==> src/rtl/uart_ip_memory_mapped_host_fsm.sv <==
// Host-side initiator for the UART memory-mapped command protocol: sends command and address bytes,
// then for each data slot waits for one responder byte and answers with one host byte.
module uart_ip_memory_mapped_host_fsm #(
    parameter int NUM_BYTES_DATA    = 4,
    parameter int NUM_BYTES_ADDRESS = 1,
    parameter int NUM_BYTES_COMMAND = 1,
    parameter int TIMEOUT_CYCLES    = 1000000
) (
    input  logic                           clk,
    input  logic                           arst_n,
    input  logic                           req_valid,
    output logic                           req_ready,
    input  logic [NUM_BYTES_COMMAND*8-1:0] req_cmd,
    input  logic [NUM_BYTES_ADDRESS*8-1:0] req_addr,
    input  logic [NUM_BYTES_DATA*8-1:0]    req_wdata,
    output logic                           rsp_valid,
    output logic [NUM_BYTES_DATA*8-1:0]    rsp_rdata,
    output logic [1:0]                     rsp_status,
    output logic                           busy,
    output logic                           tx_valid,
    output logic [7:0]                     tx_data,
    input  logic                           tx_ready,
    input  logic                           rx_valid,
    input  logic [7:0]                     rx_data,
    input  logic                           rx_error
);
    localparam int DW    = NUM_BYTES_DATA * 8;
    localparam int AW    = NUM_BYTES_ADDRESS * 8;
    localparam int CW    = NUM_BYTES_COMMAND * 8;
    localparam int MAXAC = (NUM_BYTES_ADDRESS > NUM_BYTES_COMMAND) ? NUM_BYTES_ADDRESS : NUM_BYTES_COMMAND;
    localparam int MAXB  = (NUM_BYTES_DATA > MAXAC) ? NUM_BYTES_DATA : MAXAC;
    localparam int CNT_W = $clog2(MAXB + 1);
    localparam int TMR_W = $clog2(TIMEOUT_CYCLES + 1);

    typedef enum logic [2:0] {
        IDLE      = 3'd0,
        SEND_CMD  = 3'd1,
        SEND_ADDR = 3'd2,
        WAIT_RX   = 3'd3,
        SEND_DATA = 3'd4,
        DONE      = 3'd5
    } state_e;

    state_e           state_q, state_d;
    logic [CW-1:0]    cmd_q, cmd_d;
    logic [AW-1:0]    addr_q, addr_d;
    logic [DW-1:0]    wdata_q, wdata_d;
    logic [DW-1:0]    rdata_q, rdata_d;
    logic [1:0]       status_q, status_d;
    logic [CNT_W-1:0] cnt_q, cnt_d;
    logic [TMR_W-1:0] tmr_q, tmr_d;

    logic last_cmd, last_addr, last_data, tmr_expired;

    assign last_cmd    = (cnt_q == CNT_W'(NUM_BYTES_COMMAND - 1));
    assign last_addr   = (cnt_q == CNT_W'(NUM_BYTES_ADDRESS - 1));
    assign last_data   = (cnt_q == CNT_W'(NUM_BYTES_DATA - 1));
    assign tmr_expired = (tmr_q == TMR_W'(TIMEOUT_CYCLES - 1));

    // State register
    always_ff @(posedge clk or negedge arst_n) begin
        if (!arst_n) state_q <= IDLE;
        else         state_q <= state_d;
    end

    // Next-state logic; a received byte beats a simultaneous timer expiry
    always_comb begin
        state_d = state_q;
        case (state_q)
            IDLE:      if (req_valid) state_d = SEND_CMD;
            SEND_CMD:  if (tx_ready && last_cmd) state_d = SEND_ADDR;
            SEND_ADDR: if (tx_ready && last_addr) state_d = WAIT_RX;
            WAIT_RX: begin
                if (rx_valid)         state_d = SEND_DATA;
                else if (tmr_expired) state_d = DONE;
            end
            SEND_DATA: if (tx_ready) state_d = last_data ? DONE : WAIT_RX;
            DONE:      state_d = IDLE;
            default:   state_d = IDLE;
        endcase
    end

    // Output logic, purely a function of state and the shift registers
    always_comb begin
        req_ready = 1'b0;
        busy      = 1'b1;
        tx_valid  = 1'b0;
        tx_data   = 8'h00;
        rsp_valid = 1'b0;
        case (state_q)
            IDLE: begin
                req_ready = 1'b1;
                busy      = 1'b0;
            end
            SEND_CMD: begin
                tx_valid = 1'b1;
                tx_data  = cmd_q[7:0];
            end
            SEND_ADDR: begin
                tx_valid = 1'b1;
                tx_data  = addr_q[7:0];
            end
            SEND_DATA: begin
                tx_valid = 1'b1;
                tx_data  = wdata_q[7:0];
            end
            DONE:    rsp_valid = 1'b1;
            default: ;
        endcase
    end

    assign rsp_rdata  = rdata_q;
    assign rsp_status = status_q;

    // Datapath next-state; the timer only runs while in WAIT_RX and is zero on every entry
    always_comb begin
        cmd_d    = cmd_q;
        addr_d   = addr_q;
        wdata_d  = wdata_q;
        rdata_d  = rdata_q;
        status_d = status_q;
        cnt_d    = cnt_q;
        tmr_d    = '0;
        if (state_q != IDLE && rx_error) status_d[1] = 1'b1;
        case (state_q)
            IDLE: begin
                if (req_valid) begin
                    cmd_d    = req_cmd;
                    addr_d   = req_addr;
                    wdata_d  = req_wdata;
                    rdata_d  = '0;
                    status_d = 2'b00;
                    cnt_d    = '0;
                end
            end
            SEND_CMD: begin
                if (tx_ready) begin
                    cmd_d = cmd_q >> 8;
                    cnt_d = last_cmd ? '0 : cnt_q + CNT_W'(1);
                end
            end
            SEND_ADDR: begin
                if (tx_ready) begin
                    addr_d = addr_q >> 8;
                    cnt_d  = last_addr ? '0 : cnt_q + CNT_W'(1);
                end
            end
            WAIT_RX: begin
                // New byte enters at the top so the first reply settles in [7:0]
                if (rx_valid)          rdata_d = (rdata_q >> 8) | (DW'(rx_data) << (DW - 8));
                else if (!tmr_expired) tmr_d = tmr_q + TMR_W'(1);
                else                   status_d[0] = 1'b1;
            end
            SEND_DATA: begin
                if (tx_ready) begin
                    wdata_d = wdata_q >> 8;
                    cnt_d   = cnt_q + CNT_W'(1);
                end
            end
            default: ;
        endcase
    end

    always_ff @(posedge clk or negedge arst_n) begin
        if (!arst_n) begin
            cmd_q    <= '0;
            addr_q   <= '0;
            wdata_q  <= '0;
            rdata_q  <= '0;
            status_q <= 2'b00;
            cnt_q    <= '0;
            tmr_q    <= '0;
        end else begin
            cmd_q    <= cmd_d;
            addr_q   <= addr_d;
            wdata_q  <= wdata_d;
            rdata_q  <= rdata_d;
            status_q <= status_d;
            cnt_q    <= cnt_d;
            tmr_q    <= tmr_d;
        end
    end

endmodule
==> config.mk <==
export PLATFORM = ihp-sg13g2
export DESIGN_NAME = uart_ip_memory_mapped_host_fsm
export DESIGN_NICKNAME = d
export VERILOG_FILES = /design/src/rtl/uart_ip_memory_mapped_host_fsm.sv
export SDC_FILE = /design/constraint.sdc
export NUM_CORES = 1
export LEC_CHECK = 0
export BUFFER_PORTS_ARGS = -buffer_cell sg13g2_buf_4
export CAP_MARGIN = 20
export CORE_MARGIN = 22
export CORE_UTILIZATION = 60
export DETAILED_ROUTE_END_ITERATION = 7
export PLACE_DENSITY = 0.95
export SLEW_MARGIN = 10
export SYNTH_ARGS = -nofsm -noshare
export SYNTH_HDL_FRONTEND = slang
export SYNTH_SLANG_ARGS = --single-unit
==> constraint.sdc <==
create_clock -name clk -period 2.8 [get_ports clk]
set_input_delay 0.28 -clock clk [delete_from_list [all_inputs] [get_ports clk]]
set_output_delay 0.28 -clock clk [all_outputs]
set_load 0.02 [all_outputs]
==> ihp-sg13g2_excerpts/config.mk <==
# From ihp-sg13g2/config.mk (excerpt)
# The design's config.mk overrides what is set with ?=.
export DONT_USE_CELLS += \
sg13g2_lgcp_1 \
sg13g2_sighold \
sg13g2_slgcp_1 \
sg13g2_dfrbp_2
export IO_PLACER_V ?= Metal2
export IO_PLACER_H ?= Metal3
export CORE_MARGIN ?= 17.5
export PLACE_DENSITY ?= 0.65
export MIN_ROUTING_LAYER    ?= Metal2
export MAX_ROUTING_LAYER    ?= Metal5
==> ihp-sg13g2_excerpts/tech.lef <==
# From ihp-sg13g2/lef/sg13g2_tech.lef (excerpt)
LAYER Metal1
  TYPE ROUTING ;
  DIRECTION HORIZONTAL ;
  PITCH 0.42 ;
  WIDTH 0.16 ;
END Metal1
LAYER Metal2
  TYPE ROUTING ;
  DIRECTION VERTICAL ;
  PITCH 0.48 ;
  WIDTH 0.20 ;
END Metal2
LAYER Metal3
  TYPE ROUTING ;
  DIRECTION HORIZONTAL ;
  PITCH 0.42 ;
  WIDTH 0.20 ;
END Metal3
LAYER Metal4
  TYPE ROUTING ;
  DIRECTION VERTICAL ;
  PITCH 0.48 ;
  WIDTH 0.20 ;
END Metal4
LAYER Metal5
  TYPE ROUTING ;
  DIRECTION HORIZONTAL ;
  PITCH 0.42 ;
  WIDTH 0.20 ;
END Metal5
# From ihp-sg13g2/lef/sg13g2_stdcell.lef (excerpt)
SITE CoreSite
  CLASS CORE ;
  SIZE 0.48 BY 3.78 ;
END CoreSite
==> ihp-sg13g2_excerpts/setRC.tcl <==
# From ihp-sg13g2/setRC.tcl (excerpt)
# kohm/um and pF/um, for estimates until the routed wires are extracted.
set_layer_rc -layer Metal2 -resistance 2.53519E-03 -capacitance 1.69121E-04
set_layer_rc -layer Metal3 -resistance 1.54329E-03 -capacitance 1.82832E-04
set_layer_rc -layer Metal4 -resistance 6.31424E-04 -capacitance 1.66454E-04
set_layer_rc -layer Metal5 -resistance 6.84051E-04 -capacitance 8.57431E-05
set_wire_rc -signal -resistance 2.07259E-03 -capacitance 1.73072E-04
set_wire_rc -clock -resistance 2.48603E-03 -capacitance 1.44812E-04
==> ihp-sg13g2_excerpts/cells.lib <==
/* Parts of the Liberty data used for synthesis and timing (excerpt, values as in the source).
   Cells: for some kinds of gate, the type with the most total area after synthesis (run 1). Some
   cells of the worst setup path after layout (run 1) are included. Delay tables are given for some
   arcs of that path, cut to the rows and columns near its slews and loads. Where several tables fit
   an arc's edges, the slowest sets its delay; tables that set no delay on this path are left out.
   The other tables are samples, cut to their first index points. Everything else is left out. */
/* ihp-sg13g2/lib/sg13g2_stdcell_typ_1p20V_25C.lib */
library (sg13g2_stdcell_typ_1p20V_25C) {
  delay_model : table_lookup;
  capacitive_load_unit (1,pf);
  leakage_power_unit : "1pW";
  time_unit : "1ns";
  voltage_unit : "1V";
  input_threshold_pct_fall : 50;
  input_threshold_pct_rise : 50;
  nom_temperature : 25;
  nom_voltage : 1.2;
  output_threshold_pct_fall : 50;
  output_threshold_pct_rise : 50;
  slew_lower_threshold_pct_fall : 20;
  slew_lower_threshold_pct_rise : 20;
  slew_upper_threshold_pct_fall : 80;
  slew_upper_threshold_pct_rise : 80;
  operating_conditions (sg13g2_stdcell_typ_1p20V_25C) {
    process : 1;
    temperature : 25;
    voltage : 1.2;
  }
  lu_table_template (TIMING_DELAY_7x7ds1) {
    variable_1 : input_net_transition;
    variable_2 : total_output_net_capacitance;
  }
  power_lut_template (passive_POWER_7x1ds1) {
    variable_1 : input_transition_time;
  }
  cell (sg13g2_a22oi_1) {
    area : 10.8486;
    pin (Y) {
      direction : "output";
      function : "!((A1*A2)+(B1*B2))";
      timing () {
        related_pin : "B1";
        timing_sense : negative_unate;
        timing_type : combinational;
        when : "(A1 * !A2)";
        cell_fall (TIMING_DELAY_7x7ds1) {
          index_1 ("0.3294, 0.6408");
          index_2 ("0.001, 0.0234");
          values ( \
            "0.101953, 0.253105", \
            "0.129183, 0.333669" \
          );
        }
      }
    }
    pin (A1) {
      direction : "input";
      capacitance : 0.00310361;
      rise_capacitance : 0.00308057;
      fall_capacitance : 0.00312665;
    }
    pin (A2) {
      direction : "input";
      capacitance : 0.00309569;
      rise_capacitance : 0.00314706;
      fall_capacitance : 0.00304433;
    }
    pin (B1) {
      direction : "input";
      capacitance : 0.00303787;
      rise_capacitance : 0.00317505;
      fall_capacitance : 0.0029007;
    }
    pin (B2) {
      direction : "input";
      capacitance : 0.00301539;
      rise_capacitance : 0.00307879;
      fall_capacitance : 0.002952;
    }
  }
  cell (sg13g2_and2_1) {
    area : 9.072;
    cell_leakage_power : 137.61;
    pin (X) {
      direction : "output";
      function : "(A*B)";
    }
    pin (A) {
      direction : "input";
      capacitance : 0.00254256;
      rise_capacitance : 0.00254437;
      fall_capacitance : 0.00254074;
    }
    pin (B) {
      direction : "input";
      capacitance : 0.00253612;
      rise_capacitance : 0.0025895;
      fall_capacitance : 0.00248274;
    }
  }
  cell (sg13g2_buf_4) {
    area : 14.5152;
    pin (X) {
      direction : "output";
      function : "A";
      timing () {
        related_pin : "A";
        timing_sense : positive_unate;
        timing_type : combinational;
        cell_rise (TIMING_DELAY_7x7ds1) {
          index_1 ("0.0966, 0.174");
          index_2 ("0.001, 0.0936, 0.156");
          values ( \
            "0.112562, 0.189354, 0.233147", \
            "0.142069, 0.221334, 0.264958" \
          );
        }
      }
    }
    pin (A) {
      direction : "input";
      capacitance : 0.00370215;
      rise_capacitance : 0.0038592;
      fall_capacitance : 0.00354511;
    }
  }
  cell (sg13g2_buf_8) {
    area : 23.5872;
    cell_leakage_power : 692.69;
    pin (X) {
      direction : "output";
      function : "A";
    }
    pin (A) {
      direction : "input";
      capacitance : 0.00856578;
      rise_capacitance : 0.00870885;
      fall_capacitance : 0.00842272;
    }
  }
  cell (sg13g2_dfrbpq_1) {
    area : 48.9888;
    cell_leakage_power : 510.516;
    pin (Q) {
      direction : "output";
      function : "IQ";
      timing () {
        related_pin : "CLK";
        timing_sense : non_unate;
        timing_type : rising_edge;
        cell_rise (TIMING_DELAY_7x7ds1) {
          index_1 ("0.0186, 0.0966, 0.174");
          index_2 ("0.0234, 0.039");
          values ( \
            "0.221556, 0.264872", \
            "0.259702, 0.303134", \
            "0.28525, 0.328671" \
          );
        }
      }
    }
    pin (CLK) {
      direction : "input";
      capacitance : 0.00276968;
      rise_capacitance : 0.00296935;
      fall_capacitance : 0.00253673;
      internal_power () {
        rise_power (passive_POWER_7x1ds1) {
          index_1 ("0.0186, 0.0966, 0.174");
          values ( \
            "0.0110468, 0.0106605, 0.0106869" \
          );
        }
      }
    }
    pin (D) {
      direction : "input";
      capacitance : 0.00141962;
      rise_capacitance : 0.00140953;
      fall_capacitance : 0.00142972;
    }
    pin (RESET_B) {
      direction : "input";
      capacitance : 0.00508666;
      rise_capacitance : 0.00509659;
      fall_capacitance : 0.00507838;
    }
    ff (IQ,IQN) {
      clear : "RESET_B'";
      clocked_on : "CLK";
      next_state : "D";
    }
  }
  cell (sg13g2_inv_2) {
    area : 7.2576;
    pin (Y) {
      direction : "output";
      function : "!(A)";
      timing () {
        related_pin : "A";
        timing_sense : negative_unate;
        timing_type : combinational;
        cell_fall (TIMING_DELAY_7x7ds1) {
          index_1 ("0.0966, 0.174");
          index_2 ("0.001, 0.0468, 0.078");
          values ( \
            "0.0342181, 0.117249, 0.15504", \
            "0.0429622, 0.15119, 0.195612" \
          );
        }
      }
    }
    pin (A) {
      direction : "input";
      capacitance : 0.00567488;
      rise_capacitance : 0.0057764;
      fall_capacitance : 0.00557335;
    }
  }
  cell (sg13g2_mux2_1) {
    area : 18.144;
    cell_leakage_power : 246.339;
    pin (X) {
      direction : "output";
      function : "(!S*A0)+(S*A1)";
    }
    pin (A0) {
      direction : "input";
      capacitance : 0.00278055;
      rise_capacitance : 0.00282301;
      fall_capacitance : 0.00273808;
    }
    pin (A1) {
      direction : "input";
      capacitance : 0.00288461;
      rise_capacitance : 0.0029269;
      fall_capacitance : 0.00284232;
    }
    pin (S) {
      direction : "input";
      capacitance : 0.00505031;
      rise_capacitance : 0.00509659;
      fall_capacitance : 0.00500403;
    }
  }
  cell (sg13g2_nor2_1) {
    area : 7.2576;
    pin (Y) {
      direction : "output";
      function : "!(A+B)";
      timing () {
        related_pin : "B";
        timing_sense : negative_unate;
        timing_type : combinational;
        cell_rise (TIMING_DELAY_7x7ds1) {
          index_1 ("0.0186, 0.0966");
          index_2 ("0.039, 0.0648");
          values ( \
            "0.257977, 0.406183", \
            "0.293381, 0.442158" \
          );
        }
      }
    }
    pin (A) {
      direction : "input";
      capacitance : 0.00304068;
      rise_capacitance : 0.00301218;
      fall_capacitance : 0.00306918;
    }
    pin (B) {
      direction : "input";
      capacitance : 0.00291906;
      rise_capacitance : 0.00299277;
      fall_capacitance : 0.00284534;
    }
  }
}
Cells and area after synthesis (run 1), for the excerpt's cell types.
Instances and area: dfrbpq_1 (count 108, total area 5290.8 sq um); mux2_1 (count 86, total area 1560.4 sq um); and2_1 (count 48, total area 435.5 sq um); buf_8 (count 9, total area 212.3 sq um); a22oi_1 (count 17, total area 184.4 sq um); nor2_1 (count 19, total area 137.9 sq um); buf_4 (count 3, total area 43.5 sq um); inv_2 (count 1, total area 7.3 sq um); other types (31) (count 192, total area 1937.8 sq um); all cells (count 483, total area 9809.8 sq um).

Cell delays on the worst setup path of the routed design (run 1). Loads are pin plus wire capacitance. Wire resistance can move a delay away from a plain table lookup.

Path kind: register to output. Launch clock arrival: 0.3272 ns.

Arcs: dfrbpq_1 (pins CLK -> Q, transitions rise -> rise, input wire delay 0.0000 ns, slew at the input 0.0344 ns, fanout 7, output load 0.0379 pF, cell delay 0.2695 ns); inv_2 (pins A -> Y, transitions rise -> fall, input wire delay 0.0002 ns, slew at the input 0.1587 ns, fanout 7, output load 0.0300 pF, cell delay 0.1064 ns); nor2_1 (pins B -> Y, transitions fall -> rise, input wire delay 0.0003 ns, slew at the input 0.0825 ns, fanout 8, output load 0.0430 pF, cell delay 0.3095 ns); a22oi_1 (pins B1 -> Y, transitions rise -> fall, input wire delay 0.0006 ns, slew at the input 0.3628 ns, fanout 1, output load 0.0064 pF, cell delay 0.1424 ns); o21ai_1 (pins A2 -> Y, transitions fall -> rise, input wire delay 0.0001 ns, slew at the input 0.1064 ns, fanout 1, output load 0.0096 pF, cell delay 0.1545 ns); buf_4 (pins A -> X, transitions rise -> rise, input wire delay 0.0001 ns, slew at the input 0.1342 ns, fanout 1, output load 0.0252 pF, cell delay 0.1471 ns).

Arrival: 1.4582 ns. Data required time: 2.5200 ns. Setup slack: 1.0618 ns.

==> impl_metrics.py, run 1 <==
metrics = {
    "status": {
        "status": "finished, violations left",
        "violations": "max-fanout violations",
    },
    "grt": {
        "antenna_found_initial": 0,
        "globalRouteOverflowTotal": 0,
        "grt_pass1_vias": 4134,
        "grt_max_degree": 17,
        "grt_usage": 0.0859,
        "grt_pass1_wl_mm": 28.3,
    },
    "logic_synthesis": {
        "synth_comb_area_leader": "multiplexers",
        "synth_xor_area_frac": 0.0252,
        "synth_mux_area_frac": 0.159,
        "yosysMostFrequentCell": "dfrbpq_1",
        "ys_seq_elements": 108,
        "ys_warn_count": 1,
        "yosys.area.top_type": "dfrbpq_1",
        "synth_cells": 483,
        "syn_avg_cell_area_um2": 20.3,
        "synth_area_leaders": "dfrbpq_1 (54%), mux2_1 (16%), and2_1 (4.4%), buf_8 (2.2%), xnor2_1 (1.9%)",
        "synthTopCellsByCount": "dfrbpq_1 (108), mux2_1 (86), and2_1 (48), inv_1 (28), nand2_1 (25)",
        "synth_ff_type": "dfrbpq_1",
        "ys_types": 39,
        "synth.cell_area_um2": 9810,
        "synth-simple-area-share": 0.141,
        "synth_top_area_frac": 0.539,
        "seq_area_frac_synth": 0.539,
        "synth_compound_area_frac": 0.0597,
        "synth_fp_nets": 545,
    },
    "power": {
        "power_density_nw_per_um2": 419,
        "total_power_mw": 4.84,
        "p_leak_nw": 369,
        "vdd_ir_drop_max_v": 0.00524,
    },
    "finish": {
        "final_core_util": 0.725,
        "syn_to_final_growth_pct": 17.7,
        "instances_no_fill": 620,
        "final_nets": 680,
        "diodes": 0,
        "drive_gt1_frac": 0.218,
    },
    "routing": {
        "drc": 0,
        "wl_metal2_mm": 10.2,
        "route.metal3.wl_mm": 7.66,
        "firstDrtPassIters": 4,
        "wl_mm": 18.5,
        "wl_metal4_um": 641,
        "vias": 3936,
        "via_per_inst": 6.35,
        "wire_per_inst_um": 29.8,
        "initialDrtViolationCount": 194,
        "drt.antenna.violating_nets": 0,
    },
    "hold_path": {
        "hold_path.class": "in -> reg",
    },
    "setup_path": {
        "required_ns": 2.52,
        "endpoint_kind": "primary output",
        "start_kind": "flop",
        "crit_fanout": 8,
        "cp.arrival_ns": 1.46,
        "worstSetupPathType": "reg -> out",
    },
    "floorplanning": {
        "num_tap_cells": 0,
        "design.core.area_um2": 15900,
        "die_y_um": 172,
        "die_area_um2": 29500,
        "rows": 33,
        "initial_core_util": 0.616,
        "top_level_ports": 108,
        "chipWidth_um": 172,
    },
    "sta": {
        "worst_pin_slew_ns": 0.368,
        "period_minus_slack_ns": 1.74,
        "slew_viol_final": 0,
        "setup_viol": 0,
        "fmax_ghz": 0.575,
        "clock_skew_ns": 0.00335,
        "layout_setup_ws_ns": 1.06,
        "min_period_over_period": 0.621,
        "drv_fanout": 1,
        "rsz0062_at_grt": "no",
        "hold_viol": 0,
        "max-slew-margin-rel": 0.853,
        "setup_tns_ns": 0,
    },
    "place": {
        "dp.cells": 599,
        "gp_congestion": 0.526,
        "dp_hpwl_mm": 14.9,
        "dpl_worst_slack_ns": 1.17,
        "port_buffers": 107,
    },
    "clocking": {
        "cts-root-buf": "buf_4",
        "post_cts_resized": 0,
        "cts_tree": "built",
        "cts_buffers": 17,
        "h-tree-depth": 4,
        "max-clock-path-buffers": 2,
        "cts_setup_buffers": 0,
        "clock_latency_ns": 0.33,
        "clock-sinks": 108,
        "cts.clk_slew.worst_paths_ns": 0.04,
        "postCtsHoldBufs": 0,
    },
    "run": {
        "drv_cap": 0,
    },
}
## cell families after synthesis
family | Yosys count
mux | 86
buf+inv | 68
flops | 108
simple gates | 149
compound gates | 55
xor+xnor | 17
## registers in the layout (all words and copies together), names as in the netlist
signal	count
addr_q	8
cmd_q	8
cnt_q	3
rsp_rdata	32
rsp_status	2
state_q	3
tmr_q	20
wdata_q	32
## per-stage QoR
step | cell area, µm² | hold slack, ns
finish | 11500 | 0.113
floorplan | 9810 | 0.277
global route | 11500 | 0.0876
global placement | 11100 | 0.280
CTS | 11500 | 0.0971
detailed placement | 11100 | 0.285
## path summary, 6_finish.rpt
kind                                  from       endpoint  slack, ns  cells after the start
worst max-delay path            state_q[2]     tx_data[7]       1.06                      5
worst min-delay path            req_cmd[7]       cmd_q[7]       0.11                      3
worst max register to register  state_q[2]  rsp_rdata[28]       1.13                      8
worst min register to register    cmd_q[2]       cmd_q[2]       0.30                      2
max in group asynchronous           arst_n  rsp_rdata[16]       1.92                      4
min in group asynchronous           arst_n    wdata_q[25]       0.14                      1
## per-layer routing
metal / global-route usage / vias to the layer above / part of all wire
Metal4: 0.00189 / 0 / 0.035
Metal2: 0.230 / 1824 / 0.55
Metal5: 0 / - / 0
Metal1: - / 2012 / -
Metal3: 0.125 / 100 / 0.41
## worst max-delay path, stage by stage, from the launching register on
cell and delay, ns:
dfrbpq_1 0.27, inv_2 0.11, nor2_1 0.31, a22oi_1 0.14, o21ai_1 0.15, buf_4 0.15
## final cells by class
cell class	count	area (µm²)
Sequential cell	108	5290
Fill cell	646	4380
Multi-Input combinational cell	307	3780
Timing Repair Buffer	154	1890
Clock buffer	17	392
Inverter	30	171
Clock inverter	4	21.8
## power by group
| group | internal [mW] | switching [mW] | total [mW] |
|---|---|---|---|
| clock | 0.435 | 0.346 | 0.781 |
| sequential | 2.66 | 0.166 | 2.82 |
| combinational | 0.644 | 0.591 | 1.24 |
| total | 3.74 | 1.10 | 4.84 |
## cells in the final DEF (no fill, tap or decap), types with 2 or more instances in the layout
cell type,n
a21o_1,8
a21oi_1,6
buf_8,16
o21ai_1,19
nor4_1,11
inv_1,32
dfrbpq_1,108
and2_1,48
a22oi_1,17
a21oi_2,2
nor2_1,19
nand3b_1,3
buf_4,108
nor3_1,10
xnor2_1,13
a221oi_1,3
nand3_1,5
nor2b_1,4
mux2_1,86
and3_1,2
and4_1,4
or3_1,2
xor2_1,4
or2_1,2
buf_1,47
nand4_1,6
nand2_1,25
Power figures use the tool's default switching activity.
==> run 2, diff against run 1 <==
--- a/config.mk
+++ b/config.mk
@@ -8,9 +8,9 @@
 export BUFFER_PORTS_ARGS = -buffer_cell sg13g2_buf_4
 export CAP_MARGIN = 20
 export CORE_MARGIN = 22
-export CORE_UTILIZATION = 60
+export CORE_UTILIZATION = 56
 export DETAILED_ROUTE_END_ITERATION = 7
-export PLACE_DENSITY = 0.95
+export PLACE_DENSITY = 0.93
 export SLEW_MARGIN = 10
 export SYNTH_ARGS = -nofsm -noshare
 export SYNTH_HDL_FRONTEND = slang
==> constraint.sdc (replaced) <==
create_clock -name clk -period 1.8 [get_ports clk]
set_input_delay 0.18 -clock clk [delete_from_list [all_inputs] [get_ports clk]]
set_output_delay 0.18 -clock clk [all_outputs]
set_load 0.02 [all_outputs]
==> run 2 against run 1 <==
Clock skew hardly changed. Via count about the same. Critical path type unchanged. Core utilization fell by 4.1 points. The run still ends with max-fanout violations unresolved. Sequential share of layout area down 0.23 points. Final cell count grew 0.97%. Wire length grew 0.67%. Clock power grew 57%. Cell area increased by 0.50%. Sequential cell count unchanged. Setup slack lost 0.89 ns. Register-to-register slack got worse by 0.79 ns. Global-route usage decreased by 0.36 points.
==> impl_metrics.py, run 2 (same netlist as run 1, synthesis figures left out) <==
metrics = {
    "sta": {
        "fmax_ghz": 0.615,
        "max-slew-margin-rel": 0.860,
        "drv_fanout": 1,
        "hold_viol": 0,
        "setup_tns_ns": 0,
        "setup_viol": 0,
        "rsz0062_at_grt": "no",
        "worst_pin_slew_ns": 0.350,
        "slew_viol_final": 0,
        "layout_setup_ws_ns": 0.174,
        "period_minus_slack_ns": 1.63,
        "clock_skew_ns": 0.00291,
        "min_period_over_period": 0.903,
    },
    "finish": {
        "final_nets": 686,
        "instances_no_fill": 626,
        "mostFrequentLayoutCells": "dfrbpq_1 (108), buf_4 (108), mux2_1 (86)",
        "diodes": 0,
        "syn_to_final_growth_pct": 18.3,
        "final_core_util": 0.684,
        "drive_gt1_frac": 0.220,
    },
    "floorplanning": {
        "die_area_um2": 31100,
        "rows": 34,
        "chipWidth_um": 176,
        "die_y_um": 176,
        "num_tap_cells": 0,
        "top_level_ports": 108,
        "initial_core_util": 0.578,
        "design.core.area_um2": 17000,
    },
    "routing": {
        "initialDrtViolationCount": 213,
        "vias": 3933,
        "firstDrtPassIters": 4,
        "via_per_inst": 6.28,
        "drc": 0,
        "wl_metal2_mm": 10.3,
        "wl_mm": 18.6,
        "route.metal3.wl_mm": 7.52,
        "wl_metal4_um": 773,
        "drt.antenna.violating_nets": 0,
        "wire_per_inst_um": 29.7,
    },
    "power": {
        "comb_power_share": 0.256,
        "power_density_nw_per_um2": 652,
        "seqPwrFrac": 0.581,
        "p_leak_nw": 431,
        "p_sw_frac": 0.230,
        "vdd_ir_drop_max_v": 0.00800,
        "total_power_mw": 7.56,
        "intPower_mw": 5.82,
        "p_switching_mw": 1.74,
        "clockPowerShare": 0.163,
    },
    "grt": {
        "grt_usage": 0.0823,
        "gr-max-usage-layer": "Metal2",
        "grt_max_degree": 17,
        "use_metal3": 0.119,
        "grt_use_metal4": 0.00234,
        "grt_pass1_wl_mm": 29.4,
        "grt_pass1_vias": 4165,
        "globalRouteOverflowTotal": 0,
        "antenna_found_initial": 0,
        "use_metal2": 0.221,
    },
    "clocking": {
        "cts.clk_slew.worst_paths_ns": 0.04,
        "clock-sinks": 108,
        "clock_latency_ns": 0.33,
        "cts-root-buf": "buf_4",
        "max-clock-path-buffers": 2,
        "cts_tree": "built",
        "cts_buffers": 17,
        "post_cts_resized": 0,
        "h-tree-depth": 4,
    },
    "place": {
        "dp_hpwl_mm": 15.0,
        "dpl_worst_slack_ns": 0.371,
        "gp_congestion": 0.551,
        "port_buffers": 107,
        "dp.cells": 604,
    },
    "setup_path": {
        "endpoint_kind": "primary output",
        "reg2reg_to": "wdata_q[30]",
        "cp.arrival_ns": 1.45,
        "crit_slowest_cell": "nor2_1",
        "worstSetupPathType": "reg -> out",
        "cp_cell_sequence": "inv_2 -> nor2_1 -> a22oi_1 -> o21ai_1 -> buf_4",
        "ff2ff_setup_slack_ns": 0.34,
        "start_kind": "flop",
        "reg2regPathDepth": 8,
        "required_ns": 1.62,
        "r2r-start": "state_q[0]",
        "slowest_delay_ns": 0.30,
        "cp_num_buf_inv": 2,
        "crit_fanout": 8,
        "cp_top_family": "simple AND/OR/NAND/NOR gates",
    },
    "run": {
        "drv_cap": 0,
    },
    "hold_path": {
        "whs_endpoint": "cmd_q[7]",
        "hold_path.class": "in -> reg",
        "min_path_cells": 3,
        "hold_start": "req_cmd[7]",
    },
    "status": {
        "violations": "max-fanout violations",
        "status": "finished, violations left",
    },
}
## run 2: changes by cell type in the layout (fill, tap and decap cells not counted), sizes merged
cell and delta:
buf +5, dlygate4sd3 +1
## run 2: layout make-up
type / instances / area (µm²)
multi-input cells: 307 / 3780
fillers: 736 / 5360
inverters: 30 / 171
clock buffers: 17 / 392
clock inverters: 4 / 21.8
flip-flops and latches: 108 / 5290
repair buffers: 160 / 1950
## run 2: power by group through the flow
stage	clock network [mW]	logic, mW	registers (mW)
after CTS	1.26	1.94	4.40
final	1.23	1.94	4.39
after floorplan	0	1.56	4.34
after global routing	1.33	2.09	4.44
after detailed placement	0	1.92	4.43
after global placement	0	1.85	4.40
## run 2: stage by stage
step	hold slack, ns	area (µm²)
after floorplan	0.276	9810
after global placement	0.281	11200
after detailed placement	0.287	11200
after CTS	0.00538	11600
after global routing	0.00739	11600
final	0.0173	11600
## run 2: worst max path at each step
stage,endpoint,start,cells after the start
floorplan,rsp_rdata[11],state_q[2],9
global placement,wdata_q[30],state_q[0],8
detailed placement,rsp_rdata[25],state_q[2],7
CTS,tx_data[7],state_q[2],5
global route,tx_data[4],state_q[2],5
finish,tx_data[7],state_q[2],5
## run 2: per-layer routing
metal | vias to the layer above | part of all wire
Metal1 | 2024 | -
Metal2 | 1798 | 0.55
Metal3 | 109 | 0.40
Metal4 | 2 | 0.042
Metal5 | - | 0.00011
## run 2: repair_timing
action                                  in CTS  in global routing
endpoints found under the hold margin        0                  1
hold buffers                                 0                  1
setup buffers                                0                  0
endpoints found under the setup margin       0                  0
## run 2: worst min-delay path, cell delays in order
cell	delay [ns]
buf_4	0.06
nand2_1	0.03
o21ai_1	0.04
==> run 3, diff against run 2 <==
--- a/config.mk
+++ b/config.mk
@@ -6,8 +6,7 @@
 export NUM_CORES = 1
 export LEC_CHECK = 0
 export BUFFER_PORTS_ARGS = -buffer_cell sg13g2_buf_4
-export CAP_MARGIN = 20
-export CORE_MARGIN = 22
+export CORE_MARGIN = 30
 export CORE_UTILIZATION = 56
 export DETAILED_ROUTE_END_ITERATION = 7
 export PLACE_DENSITY = 0.93
==> run 3 against run 2 <==
The flow still finishes with violations (max-fanout violations). Non-clock buffer count is 3 lower. Cell area is essentially flat. Via count rose by 0.94%. Largest power group unchanged. Combinational power about the same. Sequential power about the same. Largest cell class unchanged. Critical path depth is the same.
==> impl_metrics.py, run 3 (same netlist as run 1, synthesis figures left out) <==
metrics = {
    "power": {
        "power_density_nw_per_um2": 653,
        "vdd_ir_drop_max_v": 0.00944,
        "total_power_mw": 7.57,
        "p_leak_nw": 435,
    },
    "routing": {
        "drc": 0,
        "vias": 3970,
        "via_per_inst": 6.37,
        "firstDrtPassIters": 4,
        "drt.antenna.violating_nets": 0,
        "wire_per_inst_um": 31.2,
        "wl_mm": 19.4,
        "initialDrtViolationCount": 183,
    },
    "sta": {
        "clock_skew_ns": 0.00239,
        "min_period_over_period": 0.914,
        "worst_pin_slew_ns": 0.375,
        "slew_viol_final": 0,
        "fmax_ghz": 0.608,
        "hold_viol": 0,
        "setup_viol": 0,
        "setup_tns_ns": 0,
        "rsz0062_at_grt": "no",
        "drv_fanout": 1,
        "max-slew-margin-rel": 0.850,
        "period_minus_slack_ns": 1.65,
    },
    "finish": {
        "drive_gt1_frac": 0.226,
        "design_area_um2": 11600,
        "layout_commonest_cell": "buf_4",
        "mostFrequentLayoutCells": "buf_4 (109), dfrbpq_1 (108), mux2_1 (86)",
        "diodes": 0,
        "final_nets": 683,
        "instances_no_fill": 623,
        "syn_to_final_growth_pct": 18.2,
    },
    "grt": {
        "grt_pass1_vias": 4216,
        "globalRouteOverflowTotal": 0,
        "grt_usage": 0.0702,
        "antenna_found_initial": 0,
        "grt_pass1_wl_mm": 29.4,
        "grt_max_degree": 17,
    },
    "setup_path": {
        "crit_fanout": 8,
        "crit_start": "state_q[2]",
        "cp.arrival_ns": 1.47,
        "start_kind": "flop",
        "cp_num_buf_inv": 2,
        "r2r-start": "state_q[0]",
        "required_ns": 1.62,
        "worstSetupPathType": "reg -> out",
        "cp_cell_sequence": "inv_2 -> nor2_1 -> a22oi_1 -> o21ai_1 -> buf_4",
        "cp_top_family": "compound AO/OA/AOI/OAI gates",
        "endpoint_kind": "primary output",
        "crit_slowest_cell": "nor2_1",
        "slowest_delay_ns": 0.31,
    },
    "hold_path": {
        "hold_start": "req_cmd[4]",
        "hold_path.class": "in -> reg",
    },
    "clocking": {
        "cts.clk_slew.worst_paths_ns": 0.04,
        "cts_tree": "built",
        "h-tree-depth": 4,
        "cts-root-buf": "buf_4",
        "max-clock-path-buffers": 2,
        "cts_buffers": 17,
        "clock-sinks": 108,
        "clock_latency_ns": 0.33,
    },
    "status": {
        "violations": "max-fanout violations",
        "status": "finished, violations left",
    },
    "floorplanning": {
        "chipWidth_um": 192,
        "num_tap_cells": 0,
        "initial_core_util": 0.578,
        "die_area_um2": 37000,
        "rows": 34,
        "die_y_um": 192,
        "design.core.area_um2": 17000,
        "top_level_ports": 108,
    },
    "place": {
        "placed_area_um2": 11200,
        "dp.cells": 601,
        "dp_hpwl_mm": 16.0,
        "port_buffers": 107,
        "gp_congestion": 0.554,
    },
    "run": {
        "drv_cap": 0,
    },
}
[run 3: cell count changes in the layout (fill, tap and decap cells not counted), sizes merged]
cell,previous run,this run
buf,176,173
[run 3: area by class of cell]
type,count,area (µm²)
timing repair buffer,157,1940
multi-input combinational,307,3780
fill,719,5370
clock inverter,4,21.8
inverter,30,171
sequential,108,5290
clock buffer,17,392
[run 3: tightest hold or removal path, stage by stage]
cell and delay (ns):
buf_4 0.06, nand2_1 0.03, o21ai_1 0.04
[run 3: what timing repair did]
action | CTS | global route
setup buffers | 0 | 0
endpoints found under the hold margin | 1 | 0
hold buffers | 1 | 0
gates resized for setup | 0 | 0
[run 3: path summary, 6_finish.rpt]
kind | to | slack, ns | cells past startpoint
worst max register to register | wdata_q[16] | 0.35 | 8
worst max-delay path | tx_data[0] | 0.15 | 5
max in group asynchronous | rsp_rdata[2] | 1.17 | 4
worst min register to register | addr_q[7] | 0.31 | 2
min in group asynchronous | tmr_q[3] | 0.06 | 1
worst min-delay path | cmd_q[4] | 0.02 | 3
[run 3: layer usage]
layer,track usage,vias up,wire length (µm)
Metal4,0.00205,5,604
Metal2,0.182,1858,10600
Metal3,0.105,92,8250
Metal5,0,-,9
Metal1,-,2015,-
[run 3: through the flow]
step                hold slack (ns)  utilization  setup slack (ns)
floorplan                     0.276            -             0.622
global placement              0.288        0.658             0.466
detailed placement            0.288        0.658             0.358
CTS                         0.00353        0.683             0.129
global route               0.000865        0.683            0.0100
finish                       0.0153        0.683             0.155
[run 3: power breakdown]
part	internal (mW)	switching, mW
Clock	0.677	0.548
Combinational	1.02	0.935
Sequential	4.13	0.261
